==> src/rtl/bright_cmd_ctrl.sv <==
// UART brightness command controller: parses "Bhh\r" set and "?\r" query commands
// and answers through a 4-byte response buffer streamed to the UART transmitter.
module bright_cmd_ctrl #(
    parameter logic [7:0]  DEFAULT_BRIGHT = 8'h80,
    parameter logic [15:0] TIMEOUT        = 16'd15360
) (
    input  logic       clk,
    input  logic       rst,
    input  logic       rdsig,
    input  logic [7:0] rxdata,
    input  logic       tx_busy,
    output logic       wrsig,
    output logic [7:0] txdata,
    output logic [7:0] brightness,
    output logic       cmd_valid
);

    localparam logic [7:0] CH_CR = 8'h0D;
    localparam logic [7:0] CH_LF = 8'h0A;

    typedef enum logic [3:0] {
        RX_IDLE,
        RX_D1,
        RX_D2,
        RX_CR,
        Q_CR,
        ERR_DRAIN,
        TX_LOAD,
        TX_WAIT_BUSY,
        TX_WAIT_DONE
    } state_e;

    state_e          state_q, state_d;
    logic [15:0]     cnt_q, cnt_d;
    logic [1:0]      idx_q, idx_d;
    logic [3:0]      hi_q, hi_d;
    logic [7:0]      val_q, val_d;
    logic [3:0][7:0] resp_q, resp_d;
    logic [7:0]      bright_q, bright_d;
    logic [7:0]      txdata_q, txdata_d;
    logic            wrsig_q, wrsig_d;
    logic            cmd_valid_q, cmd_valid_d;
    logic [4:0]      dec;
    logic            timed;

    // ASCII hex digit decode: {valid, nibble}
    function automatic logic [4:0] hex_dec(input logic [7:0] b);
        logic [7:0] t;
        t = 8'h00;
        if (b >= 8'h30 && b <= 8'h39) begin
            t = b - 8'h30;
            return {1'b1, t[3:0]};
        end
        if (b >= 8'h41 && b <= 8'h46) begin
            t = b - 8'h37;
            return {1'b1, t[3:0]};
        end
        if (b >= 8'h61 && b <= 8'h66) begin
            t = b - 8'h57;
            return {1'b1, t[3:0]};
        end
        return 5'b0_0000;
    endfunction

    function automatic logic [7:0] hex_chr(input logic [3:0] n);
        return (n < 4'd10) ? (8'h30 + {4'h0, n}) : (8'h37 + {4'h0, n});
    endfunction

    always_ff @(posedge clk or posedge rst) begin
        if (rst) begin
            state_q     <= RX_IDLE;
            cnt_q       <= 16'd0;
            idx_q       <= 2'd0;
            hi_q        <= 4'd0;
            val_q       <= 8'd0;
            resp_q      <= '0;
            bright_q    <= DEFAULT_BRIGHT;
            txdata_q    <= 8'h00;
            wrsig_q     <= 1'b0;
            cmd_valid_q <= 1'b0;
        end else begin
            state_q     <= state_d;
            cnt_q       <= cnt_d;
            idx_q       <= idx_d;
            hi_q        <= hi_d;
            val_q       <= val_d;
            resp_q      <= resp_d;
            bright_q    <= bright_d;
            txdata_q    <= txdata_d;
            wrsig_q     <= wrsig_d;
            cmd_valid_q <= cmd_valid_d;
        end
    end

    always_comb begin
        state_d     = state_q;
        cnt_d       = cnt_q;
        idx_d       = idx_q;
        hi_d        = hi_q;
        val_d       = val_q;
        resp_d      = resp_q;
        bright_d    = bright_q;
        txdata_d    = txdata_q;
        wrsig_d     = 1'b0;
        cmd_valid_d = 1'b0;
        dec         = hex_dec(rxdata);
        timed       = 1'b0;

        case (state_q)
            RX_IDLE: begin
                cnt_d = 16'd0;
                if (rdsig) begin
                    if (rxdata == 8'h42 || rxdata == 8'h62) begin
                        state_d = RX_D1;
                    end else if (rxdata == 8'h3F) begin
                        state_d = Q_CR;
                    end else if (rxdata != CH_CR && rxdata != CH_LF) begin
                        state_d = ERR_DRAIN;
                    end
                end
            end
            RX_D1: begin
                timed = 1'b1;
                if (rdsig) begin
                    hi_d    = dec[3:0];
                    state_d = dec[4] ? RX_D2 : ERR_DRAIN;
                end
            end
            RX_D2: begin
                timed = 1'b1;
                if (rdsig) begin
                    val_d   = {hi_q, dec[3:0]};
                    state_d = dec[4] ? RX_CR : ERR_DRAIN;
                end
            end
            RX_CR: begin
                timed = 1'b1;
                if (rdsig) begin
                    if (rxdata == CH_CR) begin
                        bright_d    = val_q;
                        cmd_valid_d = 1'b1;
                        resp_d      = {CH_LF, CH_CR, 8'h4B, 8'h4F};
                        idx_d       = 2'd0;
                        state_d     = TX_LOAD;
                    end else begin
                        state_d = ERR_DRAIN;
                    end
                end
            end
            Q_CR: begin
                timed = 1'b1;
                if (rdsig) begin
                    if (rxdata == CH_CR) begin
                        resp_d  = {CH_LF, CH_CR, hex_chr(bright_q[3:0]), hex_chr(bright_q[7:4])};
                        idx_d   = 2'd0;
                        state_d = TX_LOAD;
                    end else begin
                        state_d = ERR_DRAIN;
                    end
                end
            end
            ERR_DRAIN: begin
                timed = 1'b1;
                if (rdsig && rxdata == CH_CR) begin
                    resp_d  = {CH_LF, CH_CR, 8'h52, 8'h45};
                    idx_d   = 2'd0;
                    state_d = TX_LOAD;
                end
            end
            TX_LOAD: begin
                if (!tx_busy) begin
                    wrsig_d  = 1'b1;
                    txdata_d = resp_q[idx_q];
                    state_d  = TX_WAIT_BUSY;
                end
            end
            TX_WAIT_BUSY: begin
                if (tx_busy) begin
                    state_d = TX_WAIT_DONE;
                end
            end
            TX_WAIT_DONE: begin
                if (!tx_busy) begin
                    idx_d   = idx_q + 2'd1;
                    state_d = (idx_q == 2'd3) ? RX_IDLE : TX_LOAD;
                end
            end
            default: state_d = RX_IDLE;
        endcase

        // Inactivity timeout overrides the parser: abandon the partial command silently
        if (timed) begin
            if (rdsig) begin
                cnt_d = 16'd0;
            end else if (cnt_q >= TIMEOUT) begin
                cnt_d   = 16'd0;
                state_d = RX_IDLE;
            end else begin
                cnt_d = cnt_q + 16'd1;
            end
        end
    end

    assign wrsig      = wrsig_q;
    assign txdata     = txdata_q;
    assign brightness = bright_q;
    assign cmd_valid  = cmd_valid_q;

endmodule

==> config.mk <==
export PLATFORM = asap7
export DESIGN_NAME = bright_cmd_ctrl
export DESIGN_NICKNAME = d
export VERILOG_FILES = /design/src/rtl/bright_cmd_ctrl.sv
export SDC_FILE = /design/constraint.sdc
export NUM_CORES = 1
export LEC_CHECK = 0
export BUFFER_PORTS_ARGS = -buffer_cell BUFx4_ASAP7_75t_R
export CORE_UTILIZATION = 40
export CORNER = WC
export CTS_CLUSTER_SIZE = 28
export DETAILED_ROUTE_END_ITERATION = 10
export GPL_ROUTABILITY_DRIVEN = 0
export PLACE_DENSITY_LB_ADDON = 0.08
export SLEW_MARGIN = 20
export SYNTH_ARGS = -nofsm -noshare
export SYNTH_HDL_FRONTEND = slang
export SYNTH_SLANG_ARGS = --single-unit
==> constraint.sdc <==
# times in ps, capacitances in fF
create_clock -name clk -period 700 [get_ports clk]
set_input_delay 35 -clock clk [delete_from_list [all_inputs] [get_ports clk]]
set_output_delay 35 -clock clk [all_outputs]
set_load 2 [all_outputs]
## Word-level counts from Yosys, hierarchy flattened

Index checks and enable logic that the tools add are counted.

- Muxes and demuxes: 56
- Reduce and logical (&&, ||, !) cells: 18
- $lt $le $gt $ge: 10
- Equality and inequality tests: 23
- Bitwise gates (word level): 1
- Add/sub/neg operators: 9

Operators with widths:

| operator | count |
|---|---|
| 32-bit 2-to-1 mux | 5 |
| 32-bit case mux with 3 select lines | 1 |
| 16-bit 2-to-1 mux | 4 |
| 4-bit 2-to-1 mux | 14 |
| 4-bit case mux with 8 select lines | 1 |
| 5-bit 2-to-1 mux | 6 |
| 6-bit by 4-bit adder with 7-bit output (first input constant) | 4 |
| 16-bit by 1-bit adder with 16-bit output (second input constant) | 1 |
| 8-bit binary-select mux with 2-bit select | 1 |
| 4-bit by 3-bit == test with 1-bit output (second input constant) | 4 |
| 8-bit by 7-bit == test with 1-bit output (second input constant) | 2 |
| 16-bit by 14-bit greater-or-equal comparator with 1-bit output (second input constant) | 1 |
| 8-bit by 7-bit greater-or-equal comparator with 1-bit output (second input constant) | 2 |
| 8-bit by 7-bit less-or-equal comparator with 1-bit output (second input constant) | 2 |
| 8-bit by 4-bit inequality test with 1-bit output (second input constant) | 2 |
| 7-bit 2-to-1 mux | 2 |
| 1-bit 2-to-1 mux | 12 |
| 2-bit inequality test (second input constant) | 6 |
| 2-bit 2-to-1 mux | 5 |
| 3-bit 2-to-1 mux | 3 |
| 4-bit by 2-bit == test with 1-bit output (second input constant) | 2 |
| 8-bit by 4-bit == test with 1-bit output (second input constant) | 1 |
| 8-bit by 6-bit == test with 1-bit output (second input constant) | 1 |
| 8-bit by 6-bit greater-or-equal comparator with 1-bit output (second input constant) | 1 |
| 24 further kinds | 34 |

- Register bits: 84
- Output and inout bits: 18
- Word-level logic and storage cells: 130
- Input bits: 12

## Depth between registers and ports, before layout

Gate-level depths: netlist (run 1).

- Depth in word-level cells: 15
- Mapped depth: 7
- Depth with buffers taken out: 5

## Worst setup path after synthesis (run 1)

No wires, ideal clock.

- Path type: register to register
- From: reg cnt_q[2]
- To: reg cnt_q[10]
- Buffers on the path: 0
- Stages on the path, launching flop included: 6
- Required time: 666.1 ps
- Setup slack: 246.5 ps
- Data arrival time: 419.6 ps
- Period minus slack after synthesis: 453.5 ps
- Setup time: 33.9 ps
- Cell sequence: DFFASRHQNx1 -> OR3x1 -> OR4x1 -> OR5x1 -> XOR2x2 -> AND2x2

- Cells in the longest elaborated chain, start to end: 4
- Elaborated cells between the ends (all ways): 5
- Classes of those cells: add/sub (1); order compare (1); mux (3)

Ends and longest elaborated chain:

| what | line | source |
|---|---|---|
| start, declared | 34 | `logic [15:0] cnt_q, cnt_d;` |
| start signal, assigned | 83 | `cnt_q <= cnt_d;` |
| 16-bit by 1-bit adder with 16-bit output or 16-bit by 14-bit greater-or-equal comparator with 1-bit output (tied branches) | 199, 195 |  |
| 16-bit 2-to-1 mux (*) | 195 | `end else if (cnt_q >= TIMEOUT) begin` |
| 16-bit 2-to-1 mux (*) | 193 | `if (rdsig) begin` |
| 16-bit 2-to-1 mux (*) | 192 | `if (timed) begin` |

Every way passes the cells marked *; elsewhere a longest branch is shown, timed or not.
A chain may end at the register's enable or synchronous reset.

## Final worst setup path (run 1)

- From: reg state_q[3]
- To: reg cnt_q[10]

- Cells in the longest elaborated chain, start to end: 4
- Elaborated cells between the ends (all ways): 10
- Classes of those cells: eq/ne (5); mux (2); reduce/logical (3)

Ends and longest elaborated chain:

| what | line | source |
|---|---|---|
| start, declared | 33 | `state_e state_q, state_d;` |
| start signal, assigned | 82 | `state_q <= state_d;` |
| 4-bit by 3-bit == test with 1-bit output (tied with other cells) | 109 | `case (state_q)` |
| 5-bit OR reduction (no source line) | - |  |
| 1-bit 2-to-1 mux | 109 |  |
| 16-bit 2-to-1 mux or 2-bit nonzero test (tied branches) | - |  |

Several ways; a longest one is shown, not always the timed one.

==> key figures, run 1 <==
Worst setup path
  • Critical path endpoint category: register
  • CP Max Fanout: 14
  • Setup crit start: state_q[3]
  • Crit Reg-Reg Startpoint: state_q[3]
  • Startpoint Class: register
  • Internal reg-to-reg setup slack: approximately 160 ps
  • CP Cell Sequence: OAI21x1 > OR4x1 > OR5x1 > XOR2x2 > AND2x2
  • Largest stage delay on the critical path: between 150 and 200 ps
  • Slowest cell on crit path: DFFASRHQNx1
  • Worst setup path class: reg -> reg
  • Worst setup path endpoint: cnt_q[10]
  • R2r endpoint: cnt_q[10]
  • Worst Reg-to-Reg Cells: 5
  • Arrival time at the worst endpoint: roughly 600 ps
  • Critical Path RT: between 700 and 800 ps

Clock network
  • Worst skew pair latency: about 90 ps
  • Longest Clk Path Bufs: 2
  • CTS tree: built
  • CTS sink count: between 60 and 70
  • H-tree depth: 3
  • Clock slew at reported path FFs: about 32 ps
  • CTS resizes: 0
  • CTS root buf: BUFx4
  • CTS Buf Count: 9

STA
  • Setup-failing EPs final: 0
  • Hold slack: 8.689 ps
  • Setup TNS: 0 ps
  • Max Fclk: between 1.5 and 2 GHz
  • RSZ-0062 raised after global routing: false
  • Actual slew at the worst max-slew pin: around 210 ps
  • Fin. Hold Viols: 0
  • Crit path time final: between 500 and 600 ps
  • Relative slew slack: 0.3303
  • Final Max Slew Viols: 0
  • Clk_skew: 5.633 ps
  • Setup slack after layout: approximately 160 ps
  • Tcrit/Tclk final: 0.7678

Die
  • Initial core utilization: 0.4093
  • Chip height: 13.55 um
  • Die ar.: about 180 um^2
  • Site Rows: between 40 and 50
  • # IOs: 30
  • Placeable Area: 130.4 um^2
  • Chip width: roughly 14 um

Yosys
  • FF+latch count, synth: 63
  • Post-Synthesis Cells: ~370
  • Synth cell types: 34
  • Asr flop ratio synth: 1.000
  • Post-Synthesis Cell Area: 53.39 um^2
  • Avg Inst Size Synth: 0.1435 um^2
  • Synth Flop Type: DFFASRHQNx1
  • Yosys warnings: 1
  • Sequential cell area fraction in the yosys report: 0.4473

Cells and area
  • Commonest non-fill, non-tap cells in the layout: DFFASRHQNx1 (63), TIEHIx1 (63), INVx1 (38)
  • Sequential cell area: 23.88 um^2
  • Area occupied by multi-input gates: about 26 um^2
  • Layout area overhead: 16.11%
  • Final net count: 470
  • Design area: 61.99 um^2
  • Final non-filler cell total: about 550
  • Layout cell share with drive strength beyond 1: 0.2829
  • Fillers: between 700 and 800
  • Inserted Diodes: 0

Route
  • Initial drt markers: 68
  • DR WL M3: about 480 um
  • Post-route DRC: 0
  • Post-DRT Antenna Nets: 0
  • Vias per cell: roughly 6.5
  • Drt total wl: 966 um
  • M2 wire length: ~390 um
  • M4 Wirelength: roughly 60 um
  • Vias post-DR: 3570
  • Avg WL per Cell: 1.766 um
  • DRT Pass-1 Iters: 2

Placed design
  • Dpl ws: about 170 ps
  • Dpl cell area: roughly 60 um^2
  • Post-Place Cells: 529
  • DP Wirelength: about 700 um
  • Port buffer count: 28

Global route
  • Number of global-route vias before repair: roughly 3300
  • Gr usage total: 0.06768
  • Largest net degree at the start of global routing: 47
  • GRT overflow: 0
  • First-pass GRT wire length: roughly 1600 um

Power
  • Pleak: between 600 and 700 nW
  • VDD IR max: between 0.001 and 0.0015 V
  • Total power density per cell area: ~4400 nW/um^2

Run status
  • Status: finished, final reports clean

Min path
  • Worst hold path class: in -> reg

Job
  • Max-cap violations: 0
flip-flops by register name (all words and copies together), names as in the netlist:
signal,cells
hi_q,4
cnt_q,14
idx_q,2
brightness,8
resp_q,14
cmd_valid,1
txdata,7
wrsig,1
val_q,8
state_q,4
synth_stat cells (3+ instances only):
cell type | number | share of area
AOI22x1 | 8 | 0.022
AO221x1 | 5 | 0.014
AND4x1 | 8 | 0.015
AO22x1 | 3 | 0.0074
AND3x1 | 18 | 0.029
AND2x2 | 31 | 0.051
AND5x1 | 3 | 0.0066
AOI21x1 | 19 | 0.042
NAND2x1 | 26 | 0.043
OR3x1 | 19 | 0.031
AO32x1 | 4 | 0.0087
OR4x1 | 10 | 0.019
OAI21x1 | 14 | 0.031
BUFx2 | 16 | 0.022
AO21x1 | 14 | 0.023
OA31x2 | 4 | 0.016
OA211x2 | 4 | 0.0087
OA21x2 | 24 | 0.046
XOR2x2 | 6 | 0.018
INVx1 | 39 | 0.032
DFFASRHQNx1 | 63 | 0.45
NOR2x1 | 10 | 0.016
AOI211x1 | 3 | 0.0098
OR2x2 | 9 | 0.015
metrics by stage:
step	utilization	total power (W)
2_1_floorplan	-	0.0001964
5_1_grt	0.4753	0.0002846
3_5_place_dp	0.4608	0.0002138
3_3_place_gp	0.4608	0.0002129
4_1_cts	0.4747	0.0002753
6_report	0.4753	0.0002735
worst min path at each step:
stage	start	endpoint	slack (ps)	cells after the start
3_5_place_dp	hi_q[0]	hi_q[0]	83	1
5_1_grt	rxdata[2]	hi_q[2]	4	3
4_1_cts	rst	txdata[3]	5	2
6_report	rxdata[1]	val_q[1]	9	3
3_3_place_gp	hi_q[0]	hi_q[0]	82	1
2_1_floorplan	tx_busy	state_q[3]	44	1
worst max-delay path, delay by kind of cell (launching register included):
kind | cells | cell delay [ps]
XOR/XNOR | 1 | 62
AO/OA/AOI/OAI | 1 | 62
AND/OR/NAND/NOR | 3 | 226
flip-flops | 1 | 157
timing repair:
action	in CTS	in global routing
setup buffers	0	0
hold endpoints to repair	1	4
hold buffers	1	1
area by class of cell:
class                      instances  area share
clock buffer                      14     0.02563
inverter                          40     0.02893
tie                               64     0.04516
sequential                        63      0.3852
multi-input combinational        248      0.4222
tap                               84     0.03951
timing repair buffer              32     0.05080
clock inverter                     2    0.002587
layer usage:
metal  share of wire  up-vias  GRT usage
M7                 0        -          0
M6                 0        0          0
M5             0.029        0    0.02285
M4             0.062       25    0.02561
M3              0.50      128     0.1319
M2              0.41     2020     0.1524
M1                 -     1397          -
power by group:
| part | switching, W | leakage (nW) | internal, W |
|---|---|---|---|
| Clock | 0.0000296 | 29.1 | 0.0000324 |
| Combinational | 0.0000475 | 446 | 0.0000523 |
| Sequential | 0.0000184 | 144 | 0.0000927 |
cell families after synthesis:
kind of cell	share of synthesized area
AO/OA/AOI/OAI	0.2318
XOR/XNOR	0.02403
buffers and inverters	0.06090
flip-flops	0.4473
other	0.001638
AND/OR/NAND/NOR	0.2343
(Power assumes the default switching activity.)
==> run 2: changes to the inputs <==
==> constraint.sdc (replaced) <==
# times in ps, capacitances in fF
create_clock -name clk -period 510 [get_ports clk]
set_input_delay 25.5 -clock clk [delete_from_list [all_inputs] [get_ports clk]]
set_output_delay 25.5 -clock clk [all_outputs]
set_load 2 [all_outputs]
==> run 2 against run 1 <==
Against the previous run: total power rose by 35%; clock skew rose by 0.082 ps; non-clock buffer count rose by 13; core utilization rose by 0.77 points; cell count rose by 2.0%; combinational power rose by 48%; critical path depth did not move; worst hold slack improved by 3.9 ps; first-iteration DRC count rose by 74%; highest routed layer unchanged.
==> key figures, run 2 (synthesized netlist as in run 1, its figures left out) <==
Run status
  • Status: finished, final reports clean (unchanged)

Clock network
  • CTS root buf: BUFx4 (unchanged)
  • CTS sink count: 63 (unchanged)
  • Post-CTS Setup Bufs: 0 (unchanged)
  • CTS tree: built (unchanged)
  • Longest Clk Path Bufs: 2 (unchanged)
  • Clock slew at reported path FFs: 32 ps (about the same)
  • H-tree depth: 3 (unchanged)
  • Worst skew pair latency: 90 ps (about the same)
  • CTS Buf Count: 9 (unchanged)
  • CTS resizes: 0 (unchanged)

Route
  • Uppermost layer routed: M5 (unchanged)
  • M4 Wirelength: 50 um (was 60 um)
  • Post-route DRC: 0 (unchanged)
  • Vias per cell: 6.518 (was 6.527)
  • DRT Pass-1 Iters: 4 (was 2)
  • M2 wire length: 390 um (was 392 um)
  • Post-DRT Antenna Nets: 0 (unchanged)
  • DR WL M3: 504 um (was 484 um)
  • Vias post-DR: 3637 (was 3570)
  • Initial drt markers: 118 (was 68)
  • Avg WL per Cell: 1.744 um (was 1.766 um)
  • Drt total wl: 973 um (was 966 um)

Placed design
  • DP Wirelength: 733.5 um (was 715.8 um)
  • Dpl ws: 55.62 ps (was 170.1 ps)
  • Port buffer count: 28 (unchanged)
  • Dpl cell area: 60.62 um^2 (was 60.10 um^2)

Cells and area
  • Final net count: 483 (was 470)
  • Biggest registers after layout: cnt_q x14, resp_q x14 (unchanged)
  • Layout cell share with drive strength beyond 1: 0.2996 (was 0.2829)
  • Layout area overhead: 18.00% (was 16.11%)
  • Area occupied by multi-input gates: 26.17 um^2 (unchanged)
  • Fillers: 690 (was 703)
  • Design area: 63.00 um^2 (was 61.99 um^2)
  • Inserted Diodes: 0 (unchanged)
  • Sequential cell area: 23.88 um^2 (unchanged)
  • Commonest non-fill, non-tap cells in the layout: DFFASRHQNx1 (63), TIEHIx1 (63), INVx1 (38) (unchanged)

Worst setup path
  • WP buf/inv: 1 (was 0)
  • CP delay by family, top: simple AND/OR/NAND/NOR gates (unchanged)
  • CP Max Fanout: 16 (was 14)
  • Critical path endpoint category: register (unchanged)
  • Worst setup path class: reg -> reg (unchanged)
  • Critical Path RT: 573 ps (was 761 ps)
  • Slowest cell on crit path: NOR2x1 (was DFFASRHQNx1)
  • Arrival time at the worst endpoint: 519 ps (was 599 ps)
  • CP Cell Sequence: BUFx2 > NAND2x1 > OR3x1 > NOR2x1 > OA21x2 (was OAI21x1 > OR4x1 > OR5x1 > XOR2x2 > AND2x2)
  • Startpoint Class: register (unchanged)
  • Largest stage delay on the critical path: 103 ps (was 157 ps)

Die
  • Site Rows: 42 (unchanged)
  • Chip width: 13.55 um (unchanged)
  • Die ar.: 183.7 um^2 (unchanged)
  • Placeable Area: 130.4 um^2 (unchanged)
  • Initial core utilization: 0.4093 (unchanged)
  • Chip height: 13.55 um (unchanged)
  • # IOs: 30 (unchanged)

Power
  • Pleak: 637.6 nW (was 619.1 nW)
  • VDD IR max: 0.001741 V (was 0.001215 V)
  • Total power density per cell area: 5840 nW/um^2 (was 4411 nW/um^2)
  • Total power: 0.0003679 W (was 0.0002735 W)

Global route
  • First-pass GRT wire length: 1610 um (was 1567 um)
  • GRT overflow: 0 (unchanged)
  • Number of global-route vias before repair: 3387 (was 3277)
  • Gr usage total: 0.06997 (was 0.06768)
  • Largest net degree at the start of global routing: 54 (was 47)

STA
  • Setup TNS: 0 ps (unchanged)
  • Setup-failing EPs final: 0 (unchanged)
  • Tcrit/Tclk final: 0.8956 (was 0.7678)
  • Fin. Hold Viols: 0 (unchanged)
  • RSZ-0062 raised after global routing: false (unchanged)
  • Final Max Slew Viols: 0 (unchanged)
  • Clk_skew: 5.715 ps (was 5.633 ps)
  • Setup slack after layout: 53.25 ps (was 162.5 ps)
  • Relative slew slack: 0.3883 (was 0.3303)
  • Hold slack: 12.55 ps (was 8.689 ps)
  • Actual slew at the worst max-slew pin: 195.7 ps (was 214.3 ps)
  • Crit path time final: 456.8 ps (was 537.5 ps)
  • Max Fclk: 2.189 GHz (was 1.861 GHz)

Job
  • Max-cap violations: 0 (unchanged)

Min path
  • Worst hold path class: in -> async (was in -> reg)
==> run 2: power breakdown <==
group / leakage, nW / switching, W / internal (W)
combinational: 471 / 0.0000726 / 0.0000748
clock: 23.0 / 0.0000401 / 0.0000336
sequential: 144 / 0.0000191 / 0.000127
total: 638 / 0.000132 / 0.000236
==> run 2: through the flow <==
| stage | utilization | std cells |
|---|---|---|
| after CTS | 0.4773 | 553 |
| after detailed placement | 0.4648 | 536 |
| after global routing | 0.4830 | 558 |
| after floorplan | - | 434 |
| after global placement | 0.4648 | 536 |
| final | 0.4830 | 558 |
==> run 2: final timing paths <==
path	from	to	slack, ps	cells past startpoint
worst max-delay path	state_q[3]	brightness[4]	53	5
worst min-delay path	rst	txdata[0]	13	4
worst max register to register	state_q[3]	brightness[4]	53	5
worst min register to register	hi_q[0]	hi_q[0]	83	1
max in group asynchronous	rst	state_q[1]	356	6
min in group clk	rxdata[3]	val_q[3]	17	4
==> run 2: area by class of cell <==
cell class / count / share of cell area
Clock buffer: 11 / 0.01851
Clock inverter: 3 / 0.003934
Inverter: 40 / 0.02847
Multi-Input combinational cell: 248 / 0.4154
Sequential cell: 63 / 0.3791
Tap cell: 84 / 0.03888
Tie cell: 64 / 0.04443
Timing Repair Buffer: 45 / 0.07128
==> run 2: worst min-delay path, delay by kind of cell <==
kind	cells	cell delay, ps
buffers and inverters	4	122
==> run 2: timing repair <==
| action | in CTS | in global routing |
|---|---|---|
| endpoints found under the setup margin | 0 | 0 |
| hold endpoints to repair | 4 | 15 |
| hold buffers | 3 | 3 |
==> run 2: metal layers <==
metal	vias up	GRT usage
M7	-	0
M6	0	0
M5	0	0.02724
M4	32	0.01987
M3	136	0.1422
M2	2048	0.1535
M1	1421	-
==> run 3: changes to the inputs <==
--- a/config.mk
+++ b/config.mk
@@ -6,6 +6,7 @@
 export NUM_CORES = 1
 export LEC_CHECK = 0
 export BUFFER_PORTS_ARGS = -buffer_cell BUFx4_ASAP7_75t_R
+export CORE_MARGIN = 0.75
 export CORE_UTILIZATION = 40
 export CORNER = WC
 export CTS_CLUSTER_SIZE = 28
==> run 3 against run 2 <==
Against the previous run: clock power is 11% higher; sequential share of layout area is 0.19 points higher; worst setup slack better by 3.6 ps; wire length is 3.7% lower; worst hold slack worse by 6.0 ps; core utilization is 0.25 points lower; clock skew is 0.38 ps lower; critical path depth stayed put; critical path type unchanged; largest cell class unchanged; highest routed layer unchanged.
==> key figures, run 3 (synthesized netlist as in run 1, its figures left out) <==
Global route
  • Number of global-route vias before repair: 3358 (was 3387)
  • Gr usage total: 0.07487 (was 0.06997)
  • Largest net degree at the start of global routing: 47 (was 54)
  • GRT overflow: 0 (unchanged)
  • First-pass GRT wire length: 1584 um (was 1610 um)

STA
  • Final Max Slew Viols: 0 (unchanged)
  • Relative slew slack: 0.3534 (was 0.3883)
  • Max Fclk: 2.207 GHz (was 2.189 GHz)
  • RSZ-0062 raised after global routing: false (unchanged)
  • Crit path time final: 453.2 ps (was 456.8 ps)
  • Clk_skew: 5.331 ps (was 5.715 ps)
  • Setup-failing EPs final: 0 (unchanged)
  • Fin. Hold Viols: 0 (unchanged)
  • Actual slew at the worst max-slew pin: 206.9 ps (was 195.7 ps)
  • Tcrit/Tclk final: 0.8886 (was 0.8956)
  • Setup TNS: 0 ps (unchanged)

Clock network
  • Clock slew at reported path FFs: 30 ps (was 32 ps)
  • Longest Clk Path Bufs: 2 (unchanged)
  • CTS Buf Count: 9 (unchanged)
  • CTS resizes: 0 (unchanged)
  • CTS tree: built (unchanged)
  • CTS root buf: BUFx4 (unchanged)
  • CTS sink count: 63 (unchanged)
  • Worst skew pair latency: 90 ps (about the same)
  • H-tree depth: 3 (unchanged)

Cells and area
  • Layout cell share with drive strength beyond 1: 0.2981 (was 0.2996)
  • Design area: 62.68 um^2 (was 63.00 um^2)
  • Layout area overhead: 17.39% (was 18.00%)
  • Commonest non-fill, non-tap cells in the layout: DFFASRHQNx1 (63), TIEHIx1 (63), INVx1 (38) (unchanged)
  • Final non-filler cell total: 557 (was 558)
  • Final net count: 480 (was 483)
  • Biggest registers after layout: cnt_q x14, resp_q x14 (unchanged)
  • Inserted Diodes: 0 (unchanged)

Route
  • DRT Pass-1 Iters: 4 (unchanged)
  • Avg WL per Cell: 1.682 um (was 1.744 um)
  • DR WL M3: 469 um (was 504 um)
  • Vias per cell: 6.379 (was 6.518)
  • Initial drt markers: 92 (was 118)
  • M4 Wirelength: 56 um (was 50 um)
  • M2 wire length: 385 um (was 390 um)
  • Post-DRT Antenna Nets: 0 (unchanged)
  • Vias post-DR: 3553 (was 3637)
  • Post-route DRC: 0 (unchanged)
  • Drt total wl: 937 um (was 973 um)

Die
  • Site Rows: 42 (unchanged)
  • Die ar.: 170.4 um^2 (was 183.7 um^2)
  • Chip width: 13.05 um (was 13.55 um)
  • Chip height: 13.05 um (was 13.55 um)
  • # IOs: 30 (unchanged)
  • Placeable Area: 130.4 um^2 (unchanged)
  • Initial core utilization: 0.4093 (unchanged)

Placed design
  • Port buffer count: 28 (unchanged)
  • Post-Place Cells: 537 (was 536)
  • Dpl cell area: 60.71 um^2 (was 60.62 um^2)
  • DP Wirelength: 718.8 um (was 733.5 um)

Power
  • Pleak: 631.0 nW (was 637.6 nW)
  • Total power: 0.0003744 W (was 0.0003679 W)
  • VDD IR max: 0.001658 V (was 0.001741 V)
  • Total power density per cell area: 5973 nW/um^2 (was 5840 nW/um^2)

Min path
  • Worst hold path class: in -> reg (was in -> async)
  • Hold Path Stages: 3

Run status
  • Status: finished, final reports clean (unchanged)

Worst setup path
  • Worst setup path class: reg -> reg (unchanged)
  • Worst Reg-to-Reg Cells: 5 (unchanged)
  • Startpoint Class: register (unchanged)
  • Critical path endpoint category: register (unchanged)
  • CP Max Fanout: 16 (unchanged)
  • Arrival time at the worst endpoint: 515 ps (was 519 ps)
  • Critical Path RT: 572 ps (was 573 ps)

Job
  • Max-cap violations: 0 (unchanged)
-- run 3: cell type report --
class                   instances  area (um^2)
repair buffers                 42        3.907
clock buffers                  14        1.516
clock inverters                 2       0.1604
fillers                       719        67.75
inverters                      40        1.793
flip-flops and latches         63        23.88
tie cells                      64        2.799
multi-input cells             248        26.17
well taps                      84        2.449
-- run 3: repair_timing --
item,4_1_cts,5_1_grt
setup buffers,0,0
hold buffers,4,0
setup endpoints to repair,0,0
endpoints found under the hold margin,49,0
-- run 3: layer usage --
metal / up-vias / global-route usage / part of all wire
M1: 1417 / - / -
M2: 1983 / 0.1709 / 0.41
M3: 128 / 0.1467 / 0.50
M4: 25 / 0.02443 / 0.060
M5: 0 / 0.02574 / 0.027
M6: 0 / 0 / 0
M7: - / 0 / 0
-- run 3: path summary, 6_finish.rpt --
path / start / endpoint / slack [ps]
max: state_q[3] / brightness[6] / 57
min reg2reg: hi_q[3] / hi_q[3] / 82
min: tx_busy / state_q[3] / 7
max in group asynchronous: rst / cnt_q[13] / 349
max reg2reg: state_q[3] / brightness[6] / 57
min in group asynchronous: rst / txdata[3] / 17
-- run 3: worst max-delay path, stage by stage (launching register included) --
cell	delay, ps
DFFASRHQNx1	97
BUFx2	62
NAND2x1	29
OR3x1	67
NOR2x1	102
OA21x2	64
-- run 3: report_power, final --
group,switching (W),leakage [nW],internal (W)
registers,0.0000180,144,0.000127
logic,0.0000730,459,0.0000740
clock network,0.0000394,27.7,0.0000421
total,0.000130,631,0.000243
-- run 3: per-stage QoR --
stage,util,worst slack (ps),hold slack [ps]
global route,0.4806,32.28,0.6044
finish,0.4806,56.83,6.572
global placement,0.4655,63.73,79.50
CTS,0.4806,54.54,3.018
floorplan,-,56.48,34.25
detailed placement,0.4655,56.72,80.75
